`config.mk`:
```
export PLATFORM = ihp-sg13g2
export DESIGN_NAME = float_subtractor_seq
export DESIGN_NICKNAME = d
export VERILOG_FILES = /design/src/rtl/float_subtractor_seq.sv
export SDC_FILE = /design/constraint.sdc
export NUM_CORES = 1
export LEC_CHECK = 0
export ABC_CLOCK_PERIOD_IN_PS = 2800
export BUFFER_PORTS_ARGS = -buffer_cell sg13g2_buf_2
export CORE_ASPECT_RATIO = 0.75
export CORE_MARGIN = 17
export CORE_UTILIZATION = 45
export DETAILED_ROUTE_END_ITERATION = 7
export PLACE_DENSITY = 0.66
export SLEW_MARGIN = 20
export SYNTH_ARGS = -nofsm -noshare
export SYNTH_HDL_FRONTEND = slang
export SYNTH_SLANG_ARGS = --single-unit
```
`constraint.sdc`:
```
create_clock -name clk -period 2.8 [get_ports clk]
set_input_delay 0.7 -clock clk [delete_from_list [all_inputs] [get_ports clk]]
set_output_delay 0.7 -clock clk [all_outputs]
set_load 0.1 [all_outputs]
```
`src/rtl/float_subtractor_seq.sv`:
```
// float_subtractor_seq: multi-cycle IEEE-754 a - b with 1-bit-per-cycle align/normalize, FTZ.
// Define FSUB_RNE_EN for round-to-nearest-even; otherwise rounds toward zero.
module float_subtractor_seq #(
   parameter int EXP_W = 8,
   parameter int MAN_W = 23,
   parameter int MAX_ALIGN = 27
) (
   input  logic                   clk,
   input  logic                   rst,
   input  logic                   in_valid,
   output logic                   in_ready,
   input  logic [EXP_W+MAN_W:0]   a,
   input  logic [EXP_W+MAN_W:0]   b,
   output logic                   out_valid,
   input  logic                   out_ready,
   output logic [EXP_W+MAN_W:0]   result
);
   localparam int W = 1 + EXP_W + MAN_W;
   localparam int M = MAN_W + 4;
   localparam int SW = MAN_W + 5;
   localparam logic [EXP_W-1:0] EMAX = '1;
   localparam logic [W-1:0] QNAN = {1'b0, EMAX, 1'b1, {(MAN_W-1){1'b0}}};
   typedef enum logic [2:0] {IDLE, ALIGN, ADD, NORM, ROUND, DONE} state_t;
   state_t state;
   logic [M-1:0] x, y;
   logic [SW-1:0] s;
   logic [EXP_W:0] ex;
   logic [EXP_W-1:0] rem;
   logic sx, sub;
   // b's sign is inverted at decode so the datapath only ever adds signed magnitudes
   logic sa, sb, a_big, far, nan, special;
   logic [EXP_W-1:0] ea, eb, diff;
   logic [MAN_W-1:0] fa, fb;
   logic [M-1:0] ma, mb, my;
   assign sa = a[W-1];
   assign sb = ~b[W-1];
   assign ea = a[W-2:MAN_W];
   assign eb = b[W-2:MAN_W];
   assign fa = a[MAN_W-1:0];
   assign fb = b[MAN_W-1:0];
   assign ma = (ea == '0) ? '0 : {1'b1, fa, 3'b000};
   assign mb = (eb == '0) ? '0 : {1'b1, fb, 3'b000};
   assign a_big = {ea, fa} >= {eb, fb};
   assign diff = a_big ? ea - eb : eb - ea;
   assign my = a_big ? mb : ma;
   assign far = 32'(diff) > MAX_ALIGN;
   assign special = ea == EMAX || eb == EMAX;
   assign nan = (ea == EMAX && fa != '0) || (eb == EMAX && fb != '0) || (ea == EMAX && eb == EMAX && sa != sb);
   assign in_ready = state == IDLE;
   logic inc;
   logic [MAN_W:0] rnd;
   logic [EXP_W:0] er;
`ifdef FSUB_RNE_EN
   assign inc = s[2] & (s[1] | s[0] | s[3]);
`else
   assign inc = 1'b0;
`endif
   assign rnd = {1'b0, s[SW-3:3]} + (MAN_W+1)'(inc);
   assign er = ex + (EXP_W+1)'(rnd[MAN_W]);
   always_ff @(posedge clk) begin
      if (rst) begin
         state <= IDLE;
         out_valid <= 1'b0;
         result <= '0;
      end else begin
         case (state)
            IDLE: if (in_valid) begin
               x <= a_big ? ma : mb;
               y <= far ? M'(|my) : my;
               rem <= far ? '0 : diff;
               ex <= {1'b0, a_big ? ea : eb};
               sx <= a_big ? sa : sb;
               sub <= sa != sb;
               if (special) begin
                  result <= nan ? QNAN : {(ea == EMAX) ? sa : sb, EMAX, {MAN_W{1'b0}}};
                  out_valid <= 1'b1;
                  state <= DONE;
               end else state <= ALIGN;
            end
            ALIGN: if (rem == '0) state <= ADD;
            else begin
               y <= {1'b0, y[M-1:2], y[1] | y[0]};
               rem <= rem - 1'b1;
            end
            ADD: begin
               s <= sub ? {1'b0, x} - {1'b0, y} : {1'b0, x} + {1'b0, y};
               state <= NORM;
            end
            NORM: if (s[SW-1]) begin
               s <= {1'b0, s[SW-1:2], s[1] | s[0]};
               ex <= ex + 1'b1;
               state <= ROUND;
            end else if (s == '0) begin
               sx <= 1'b0;
               state <= ROUND;
            end else if (!s[SW-2]) begin
               // an exponent that would fall below 1 means a denormal result: flush
               if (ex[EXP_W:1] == '0) begin
                  s <= '0;
                  state <= ROUND;
               end else begin
                  s <= s << 1;
                  ex <= ex - 1'b1;
               end
            end else state <= ROUND;
            ROUND: begin
               result <= !s[SW-2] ? {sx, {(W-1){1'b0}}}
                  : er >= {1'b0, EMAX} ? {sx, EMAX, {MAN_W{1'b0}}}
                  : {sx, er[EXP_W-1:0], rnd[MAN_W-1:0]};
               out_valid <= 1'b1;
               state <= DONE;
            end
            DONE: if (out_ready) begin
               out_valid <= 1'b0;
               state <= IDLE;
            end
            default: state <= IDLE;
         endcase
      end
   end
endmodule

```
==> run metrics, run 1 <==
Starting Density 45.9%; vias in the first global route 11300; crit path DAT 2.85 ns; WL final 46900 µm; routed vias 11400; worst vdd ir 9.00 mV; syn_area_per_cell 13.1 µm²; Post-layout nets 1880; core occupancy in the finished layout 54.5%; placed cell count 1752; Crit path buffers/inverters 1; period utilization 93.7%; actual slew at the worst max-slew pin 0.506 ns; max incr delay on CP 0.27 ns; post-synthesis register bit count 134; Num CTS Buffers 49; top_reg_cell synth dfrbpq_1; hpwl dp 37700 µm; Worst-Skew Late Latency 0.37 ns; Num Clock Sinks 134; Chip Width 275 µm; initial drt markers 776; non-filler cells, final 1816; CP Capture Type flip-flop; synthesized instance count 1501; ANT cells 0; drt pass-1 iters 5; Fin. Hold Viols 0; Worst setup SP type flip-flop; Max transition margin 79.8%; root buffer cell buf_8; Final Critical Period 2.62 ns; largest net degree at the start of global routing 17; Worst Slack Setup Final 0.176 ns; Total GRT Usage 10.4%; critical path's slowest cell or4_1; Remaining DRCs 0; Core Area 42800 µm²; Setup Viol. Count Final 0; worst-path cell chain or4_1 > nor4_2 > a21oi_2 > a221oi_1 > buf_1 > nor2_1 > a22oi_1 > a221oi_1 > or2_2 > a221oi_1 > o21ai_1 > a21o_2 > a21oi_2 > o21ai_1 > a221oi_1; first-pass GRT wire length 73200 µm; Well Taps 0; number of vias per cell 6.28; Routed Antenna Nets 0; Worst-path clk slew 0.03 ns; cell mode on critical path a221oi_1; failing checks max-fanout violations; Simple-Gate Fraction of Synth Area 25.6%; pre-CTS setup slack -0.00451 ns; CP top delay family compound AO/OA/AOI/OAI gates; Fmax 381 MHz; skew final 0.00769 ns; Die ar. 59200 µm²; status finished, violations left; largest family of logic cells by synthesized area simple AND/OR/NAND/NOR gates; CTS tree done; Die Height 215 µm; global route total overflow 0; sequential area share after synthesis 33.4%; synthesis-to-layout area growth 18.7%; clock buffer depth 3; XOR/XNOR Fraction of Synth Area 5.91%; H-tree Lvls 5; PortBufs 101; initial antenna violation count 0; Lkg Pwr 1320 nW; Yosys warnings 1; mux share of post-synthesis cell area 2.86%; Data required, critical path 3.02 ns; unrepaired setup endpoints after global routing true; Design Power 11.8 mW; Placer Congestion 0.561; Synth Cell Area 19700 µm²; io pins 102; Compound-Gate Fraction of Synth Area 23.6%; Final Slew Violations 0; critical path class reg -> reg; synth unique cells 37; Routed WL per cell 25.8 µm; FP Rows 47; Max-cap violations 0; HP Class reg -> reg; Power Density 504 nW/µm²; FILL cells 2531; share of layout cells above drive strength 1 10.4%; pins over their fanout limit 1; Max FO, Critical Path 5
[synthesized netlist by cell type, drive strengths merged, types with 31 or more instances]
master | instances | share of area (%)
nand2 | 86 | 3.2
dfrbpq | 134 | 33
buf | 157 | 6.4
nor3 | 41 | 1.9
a21oi | 136 | 6.4
nand2b | 38 | 1.8
o21ai | 151 | 7.0
nor2b | 59 | 2.7
nor2 | 145 | 5.4
nand3 | 58 | 2.7
nor4 | 37 | 2.2
a22oi | 106 | 5.9
mux2 | 31 | 2.9
inv | 76 | 2.1
a221oi | 47 | 3.5
xnor2 | 60 | 4.4
[worst register-to-register path, stage by stage (launching register included)]
cell      delay, ns
dfrbpq_1       0.25
or4_1          0.28
nor4_2         0.18
a21oi_2        0.12
a221oi_1       0.22
buf_1          0.14
nor2_1         0.05
a22oi_1        0.14
a221oi_1       0.15
or2_2          0.17
a221oi_1       0.19
o21ai_1        0.11
a21o_2         0.15
a21oi_2        0.11
o21ai_1        0.09
a221oi_1       0.14
[area by class of cell]
cell class	instances	area (µm²)	share of cell area (%)
sequential	134	6570	28.1
tie	134	973	4.17
multi-input combinational	1133	11500	49.1
inverter	76	415	1.78
clock inverter	6	32.7	0.140
clock buffer	49	1500	6.44
timing repair buffer	284	2380	10.2
[layer usage]
metal | track usage (%) | vias up | routed length [µm]
Metal5 | 0 | - | 0
Metal2 | 24.0 | 5200 | 22600
Metal3 | 18.1 | 314 | 22700
Metal4 | 0.0225 | 0 | 1620
Metal1 | - | 5899 | -
[per-stage QoR]
step / TNS, ns / hold WS, ns / area [µm²]
2_1_floorplan: 0 / 0.256 / 20600
3_3_place_gp: 0 / 0.268 / 21700
3_5_place_dp: -0.00702 / 0.270 / 21700
4_1_cts: 0 / 0.278 / 23200
5_1_grt: -0.0421 / 0.284 / 23300
6_report: 0 / 0.272 / 23300
[cell families (layout without fill, tap and decap cells)]
group                     Yosys count  count (layout)
AOI/OAI and AO/OA                 455             455
xor gates and xnor gates           80              80
buffers and inverters             233             415
DFF                               134             134
muxes                              31              31
other                               1             134
and+or+nand+nor                   567             567
[worst paths after layout]
check / start / to / slack (ns) / cells past startpoint
setup reg to reg: y[7] / s[27] / 0.18 / 15
setup / recovery: y[7] / s[27] / 0.18 / 15
hold reg to reg: rem[7] / rem[7] / 0.27 / 1
hold / removal: rem[7] / rem[7] / 0.27 / 1
[flip-flops by register name, summed over array words and instances, names as in the netlist]
register	count
ex	9
out_valid	1
rem	8
result	32
s	28
state	3
sub	1
sx	1
x	24
y	27
[cell usage in the layout (no fill, tap or decap), drive strengths merged, types with 20 or more instances in the layout]
| master | Yosys | final |
|---|---|---|
| nand2 | 86 | 86 |
| xor2 | 20 | 20 |
| nor2b | 59 | 59 |
| nand4 | 21 | 21 |
| xnor2 | 60 | 60 |
| a22oi | 106 | 106 |
| buf | 157 | 333 |
| o21ai | 151 | 151 |
| or2 | 21 | 21 |
| mux2 | 31 | 31 |
| nor3 | 41 | 41 |
| tiehi | 1 | 134 |
| and2 | 20 | 20 |
| inv | 76 | 82 |
| dfrbpq | 134 | 134 |
| nand3 | 58 | 58 |
| a221oi | 47 | 47 |
| a21oi | 136 | 136 |
| nor2 | 145 | 145 |
| nand2b | 38 | 38 |
| nor4 | 37 | 37 |
[timing repair]
action / CTS / global route
setup buffers: 0 / 9
resized for setup: 0 / 13
endpoints found under the setup margin: 0 / 13
hold buffers: 0 / 0
[report_power, final]
group | internal [mW] | switching (mW)
clock network | 1.70 | 0.733
registers | 3.48 | 0.583
logic | 2.18 | 3.09
No activity file was read; power rests on OpenSTA's default activity.
==> inputs of run 2 (changes only) <==
--- a/config.mk
+++ b/config.mk
@@ -5,13 +5,14 @@
 export SDC_FILE = /design/constraint.sdc
 export NUM_CORES = 1
 export LEC_CHECK = 0
+export ABC_AREA = 1
 export ABC_CLOCK_PERIOD_IN_PS = 2800
 export BUFFER_PORTS_ARGS = -buffer_cell sg13g2_buf_2
 export CORE_ASPECT_RATIO = 0.75
 export CORE_MARGIN = 17
-export CORE_UTILIZATION = 45
+export CORE_UTILIZATION = 50
 export DETAILED_ROUTE_END_ITERATION = 7
-export PLACE_DENSITY = 0.66
+export PLACE_DENSITY = 0.73
 export SLEW_MARGIN = 20
 export SYNTH_ARGS = -nofsm -noshare
 export SYNTH_HDL_FRONTEND = slang
==> constraint.sdc (replaced) <==
create_clock -name clk -period 2.8 [get_ports clk]
set_input_delay 0.14 -clock clk [delete_from_list [all_inputs] [get_ports clk]]
set_output_delay 0.14 -clock clk [all_outputs]
set_load 0.1 [all_outputs]
==> run 2 against run 1 <==
The run ends with max-fanout violations, negative setup slack unresolved. Flip-flop and latch count unchanged. First-iteration DRC count shrank 11%. Via count fell by 4.8%. Global-route usage up 1.2 points. Non-clock buffer count rose by 31. Maximum frequency is 12% lower. Critical path type unchanged. Largest cell class unchanged.
==> run metrics, run 2 <==
Final Slew Violations 0 (unchanged); Worst path depth 28 (+13); Fin. Hold Viols 0 (unchanged); status finished, violations left; initial drt markers 693 (-11%); Max transition margin 78.8% (-1.1 points); io pins 102 (unchanged); synth cell count leaders inv_1, nand2_1, nor2_1; synthesized instance count 1412 (-5.9%); cell mode on critical path nor2_2; CP top delay family simple AND/OR/NAND/NOR gates; WL final 43300 µm (-7.7%); Num Clock Sinks 134 (unchanged); root buffer cell buf_8; wl on Metal2 21600 µm (-4.5%); Chip Width 250 µm (-9.0%); synthesis-to-layout area growth 27.3%; clock buffer depth 3 (unchanged); CTS tree done; most frequent cells in the layout inv_1, buf_1, nand2_1, o21ai_1, nor2_1; sequential area share after synthesis 37.4% (+4.0 points); Total GRT Usage 11.6% (+1.2 points); HP Class in -> reg; Setup Viol. Count Final 9 (+9); Data required, critical path 3.05 ns (+0.03 ns); Worst-Skew Late Latency 0.38 ns (about the same); routed vias 10900 (-4.8%); critical path's slowest cell dfrbpq_2; CP endpoint s[27]; skew final 0.0176 ns (+0.00987 ns); FP Rows 42 (-11%); CP Capture Type flip-flop; Metal4 Routed Length 2300 µm (+42%); unrepaired setup endpoints after global routing true; number of vias per cell 5.90 (-6.2%); Worst-path clk slew 0.03 ns (about the same); post-synthesis register bit count 134 (unchanged); Design Power 11.4 mW (-2.9%); max reg flops 32 (unchanged); Worst Slack Setup Final -0.171 ns (-0.346 ns); Remaining DRCs 0 (unchanged); Post-layout nets 1906 (+1.4%); vias in the first global route 10600 (-6.9%); r2r worst-path depth 28 (+13); CP startpoint y[0]; largest net degree at the start of global routing 17 (unchanged); setup_tns -0.774 ns (-0.774 ns); H-tree Lvls 5 (unchanged); top_reg_cell synth dfrbpq_1; syn_area_per_cell 12.4 µm² (-5.0%); Final Critical Period 2.97 ns (+0.346 ns); pre-CTS setup slack -0.153 ns (-0.148 ns); Num CTS Buffers 49 (unchanged); most numerous cell in the Yosys netlist inv_1; Die Height 196 µm (-8.7%); Fmax 337 MHz (-12%); hpwl dp 33100 µm (-12%); max incr delay on CP 0.19 ns (-0.08 ns); actual slew at the worst max-slew pin 0.532 ns (+0.0264 ns); Synth area leaders dfrbpq_1, a22oi_1, o21ai_1; critical path class reg -> reg; Synth top area share 37.4% (+4.0 points); Routed Antenna Nets 0 (unchanged); Placer Congestion 0.557 (-0.78%); period utilization 106% (+12 points); Lkg Pwr 867 nW (-35%); ANT cells 0 (unchanged); Yosys top cell by area dfrbpq_1; Synth Cell Area 17600 µm² (-11%); R2R Path Start y[0]; Starting Density 51.2% (+5.3 points); failing checks max-fanout violations, negative setup slack; drt pass-1 iters 5 (unchanged); crit path DAT 3.22 ns (+0.37 ns); Crit path buffers/inverters 6 (+5); Max FO, Critical Path 4 (-1); Core Area 34300 µm² (-20%); Yosys warnings 1 (unchanged); Power Density 511 nW/µm² (+1.3%); Worst setup SP type flip-flop; pins over their fanout limit 1 (unchanged); reg2reg end s[27]; Well Taps 0 (unchanged); initial antenna violation count 0 (unchanged); Biggest register result; synth unique cells 32 (-14%); PortBufs 101 (unchanged); Die ar. 49200 µm² (-17%); r2r setup slk -0.17 ns (-0.35 ns); Metal3 wire len 19400 µm (-15%); Routed WL per cell 23.5 µm (-9.0%); most common cell after layout, fill and taps aside inv_1; share of layout cells above drive strength 1 12.5% (+2.1 points); worst vdd ir 15.0 mV (+66%); biggest regs result (32), s (28), y (27); Max-cap violations 0 (unchanged); first-pass GRT wire length 68100 µm (-6.8%); global route total overflow 0 (unchanged)
-- run 2: changes by cell type after synthesis, sizes merged, moves of 30 or more --
cell,change
nor2b,-41
inv,+131
buf,-84
nand2,+108
mux2,-30
a221oi,-34
-- run 2: cells by family after synthesis --
group           synth area share (%)
simple gates                    24.7
buf+inv                         9.76
compound gates                  22.9
xor+xnor                        5.12
flops                           37.4
mux                            0.103
other cells                   0.0413
-- run 2: final cells by class --
cell class	instances	area, µm²
fill	1848	11900
multi-input combinational	997	9370
sequential	134	6570
timing repair buffer	315	2770
clock buffer	49	1500
inverter	207	1150
tie	134	973
clock inverter	6	32.7
-- run 2: worst min-delay path by stage --
stage | from | end | depth (start not counted)
2_1_floorplan | b[7] | x[10] | 2
3_3_place_gp | out_valid | out_valid | 2
3_5_place_dp | out_valid | out_valid | 2
4_1_cts | b[12] | x[15] | 3
5_1_grt | a[4] | x[7] | 3
6_report | a[31] | sx | 3
-- run 2: repair_timing --
action	in CTS	in global routing
setup buffers	72	26
pin swaps	16	42
gates resized for setup	6	32
endpoints found under the hold margin	19	0
hold buffers	25	0
endpoints found under the setup margin	5	46
-- run 2: stage by stage --
step / hold slack, ns / instances / util [%] / area (µm²)
6_report: 0.0317 / 1842 / 65.2 / 22400
5_1_grt: 0.0114 / 1842 / 65.2 / 22400
4_1_cts: 0.00460 / 1839 / 64.8 / 22200
3_5_place_dp: 0.299 / 1687 / 57.5 / 19700
3_3_place_gp: 0.292 / 1687 / 57.5 / 19700
2_1_floorplan: 0.252 / 1545 / - / 18500
-- run 2: worst reg2reg max path, delay by kind of cell, from the launching register on --
| kind | cells | stage delay [ns] |
|---|---|---|
| compound gates | 4 | 0.41 |
| flops | 1 | 0.19 |
| buf+inv | 6 | 0.36 |
| simple gates | 18 | 1.91 |
-- run 2: where the power goes --
part	switching (mW)	total, mW	internal (mW)
Clock	0.742	2.44	1.70
Combinational	2.96	5.03	2.07
Sequential	0.414	3.96	3.54
Total	4.12	11.4	7.31
-- run 2: metal layers --
metal / vias to the layer above / GRT usage, % / part of all wire [%]
Metal1: 5602 / - / -
Metal2: 4862 / 27.9 / 50
Metal4: 5 / 0.279 / 5.3
Metal5: - / 0 / 0.067
Metal3: 395 / 18.9 / 45
==> inputs of run 3 (changes only) <==
==> constraint.sdc (replaced) <==
create_clock -name clk -period 2.8 [get_ports clk]
set_input_delay 0.42 -clock clk [delete_from_list [all_inputs] [get_ports clk]]
set_output_delay 0.42 -clock clk [all_outputs]
set_load 0.1 [all_outputs]
==> run 3 against run 2 <==
The flow still finishes with violations (max-fanout violations, negative setup slack). Total power up 3.1%. Maximum frequency fell by 3.7%. Largest power group unchanged. Register-to-register slack worse by 0.11 ns. Sequential share of layout area fell by 0.77 points. Die area stayed put.
==> run metrics, run 3 (synthesized netlist as in run 2, its figures left out) <==
status finished, violations left; failing checks max-fanout violations, negative setup slack; GR Util Metal4 0.619% (+0.34 points); Worst path depth 36 (+29%); root buffer cell buf_8; Metal3 wire len 19500 µm (+0.82%); CP endpoint s[27]; Hold Path Origin rst; Routed Antenna Nets 0 (unchanged); io pins 102 (unchanged); Remaining DRCs 0 (unchanged); max reg flops 32 (unchanged); Power Density 513 nW/µm² (+0.35%); Max transition margin 73.7% (-5.1 points); global-route track usage on Metal3 19.2% (+0.25 points); Metal4 Routed Length 2810 µm (+22%); Well Taps 0 (unchanged); reg2reg end s[27]; number of vias per cell 5.85 (-0.80%); Max-cap violations 0 (unchanged); final hold slack 0.204 ns (+0.173 ns); GR Util Metal2 28.0% (+0.078 points); PortBufs 101 (unchanged); Worst-Skew Late Latency 0.37 ns (about the same); actual slew at the worst max-slew pin 0.660 ns (+0.128 ns); Starting Density 51.2% (unchanged); WL final 44400 µm (+2.6%); hpwl dp 34400 µm (+3.8%); pre-CTS setup slack -0.219 ns (-0.0664 ns); Total GRT Usage 11.7% (+0.17 points); Net Sw Frac 36.3% (+0.26 points); critical path class reg -> reg; CTS tree done; Worst-path clk slew 0.02 ns (about the same); initial drt markers 682 (-1.6%); synthesis-to-layout area growth 30.8%; most frequent cells in the layout buf_1, inv_1, nand2_1, nor2_1, o21ai_1; Setup Viol. Count Final 10 (+1); largest net degree at the start of global routing 17 (unchanged); Post-layout nets 1978 (+3.8%); Die ar. 49200 µm² (unchanged); Core Area 34300 µm² (unchanged); H-tree Lvls 5 (unchanged); Final Critical Period 3.08 ns (+0.113 ns); Max FO, Critical Path 3 (-1); first-pass GRT wire length 69400 µm (+1.8%); Die Height 196 µm (unchanged); Num CTS Buffers 49 (unchanged); CP top delay family simple AND/OR/NAND/NOR gates; FP Rows 42 (unchanged); initial antenna violation count 0 (unchanged); combinational power share 45.8% (+1.8 points); pins over their fanout limit 1 (unchanged); skew final 0.0104 ns (-0.00714 ns); busiest layer in global routing Metal2; R2R Path Start y[2]; CP startpoint y[2]; switching pwr 4.28 mW (+3.8%); # hold bufs at CTS 0 (-100%); ANT cells 0 (unchanged); HP Class in -> reg; Seq pwr share 33.6% (-1.0 points); unrepaired setup endpoints after global routing true; cell mode on critical path nand2_2; share of layout cells above drive strength 1 13.5% (+1.0 points); worst vdd ir 12.4 mV (-17%); Biggest register result; Final Slew Violations 0 (unchanged); Int Power 7.51 mW (+2.7%); CP Capture Type flip-flop; Chip Width 250 µm (unchanged); hold depth 2 (-1); Fin. Hold Viols 0 (unchanged); max incr delay on CP 0.18 ns (about the same); crit path DAT 3.33 ns (+0.11 ns); wl on Metal2 22000 µm (+2.2%); vias in the first global route 10800 (+2.8%); Worst setup SP type flip-flop; r2r setup slk -0.28 ns (-0.11 ns); biggest regs result (32), s (28), y (27); Fmax 324 MHz (-3.7%); FILL cells 1816 (-1.7%); Worst Slack Setup Final -0.284 ns (-0.113 ns); Clock power frac 20.6% (-0.8 points); global route total overflow 0 (unchanged); Lkg Pwr 833 nW (-4.0%); most common cell after layout, fill and taps aside buf_1; critical path's slowest cell dfrbpq_2; Data required, critical path 3.05 ns (about the same); Routed WL per cell 23.2 µm (-1.2%); r2r worst-path depth 36 (+29%); drt pass-1 iters 5 (unchanged); period utilization 110% (+4.0 points); clock buffer depth 3 (unchanged); Placer Congestion 0.572 (+2.7%); routed vias 11200 (+3.1%); Crit path buffers/inverters 3 (-3); Num Clock Sinks 134 (unchanged)
## run 3: cell types whose count changed in the layout (fill, tap and decap cells not counted), sizes merged
| cell | delta |
|---|---|
| dlygate4sd2 | -1 |
| buf | +97 |
| dlygate4sd3 | -24 |
## run 3: timing repair
action | 4_1_cts | 5_1_grt
setup buffers | 75 | 20
gates cloned | 0 | 0
pin swaps | 3 | 40
endpoints found under the setup margin | 5 | 48
resized for setup | 4 | 59
## run 3: how the worst min path moves through the flow
| stage | slack, ns | endpoint |
|---|---|---|
| 6_report | 0.20 | state[1] |
| 5_1_grt | 0.18 | state[1] |
| 2_1_floorplan | 0.27 | sx |
| 3_5_place_dp | 0.30 | out_valid |
| 3_3_place_gp | 0.29 | rem[4] |
| 4_1_cts | 0.18 | state[1] |
## run 3: power groups by stage
stage	Combinational [mW]	Clock (mW)	Sequential [mW]
after floorplan	3.16	0	3.94
after CTS	5.17	2.44	3.96
after global placement	4.52	0	3.96
final	5.39	2.42	3.97
after global routing	5.98	2.54	4.03
after detailed placement	4.65	0	3.97
## run 3: area by class of cell
| cell class | count | area (µm²) | share of cell area (%) |
|---|---|---|---|
| flip-flops and latches | 134 | 6570 | 28.6 |
| tie cells | 134 | 973 | 4.23 |
| inverters | 207 | 1180 | 5.15 |
| repair buffers | 387 | 3310 | 14.4 |
| clock buffers | 49 | 1500 | 6.55 |
| multi-input cells | 997 | 9410 | 40.9 |
| clock inverters | 6 | 32.7 | 0.142 |
## run 3: worst reg2reg max path, delay by kind of cell (launching register included)
family	cells	stage delay [ns]
simple gates	32	2.49
xor+xnor	1	0.10
flops	1	0.18
buf+inv	3	0.18
## run 3: per-layer routing
| layer | vias to the layer above | share of wire, % |
|---|---|---|
| Metal3 | 471 | 44 |
| Metal4 | 13 | 6.3 |
| Metal2 | 4966 | 50 |
| Metal1 | 5748 | - |
| Metal5 | - | 0.099 |
## run 3: stage by stage
step	std cells	total power [mW]	TNS, ns	util [%]	area [µm²]
2_1_floorplan	1545	7.09	0	-	18500
3_3_place_gp	1796	8.47	-2.59	60.2	20600
3_5_place_dp	1796	8.62	-6.42	60.2	20600
4_1_cts	1926	11.6	-1.08	66.3	22700
5_1_grt	1914	12.6	-6.31	67.0	23000
6_report	1914	11.8	-1.87	67.0	23000
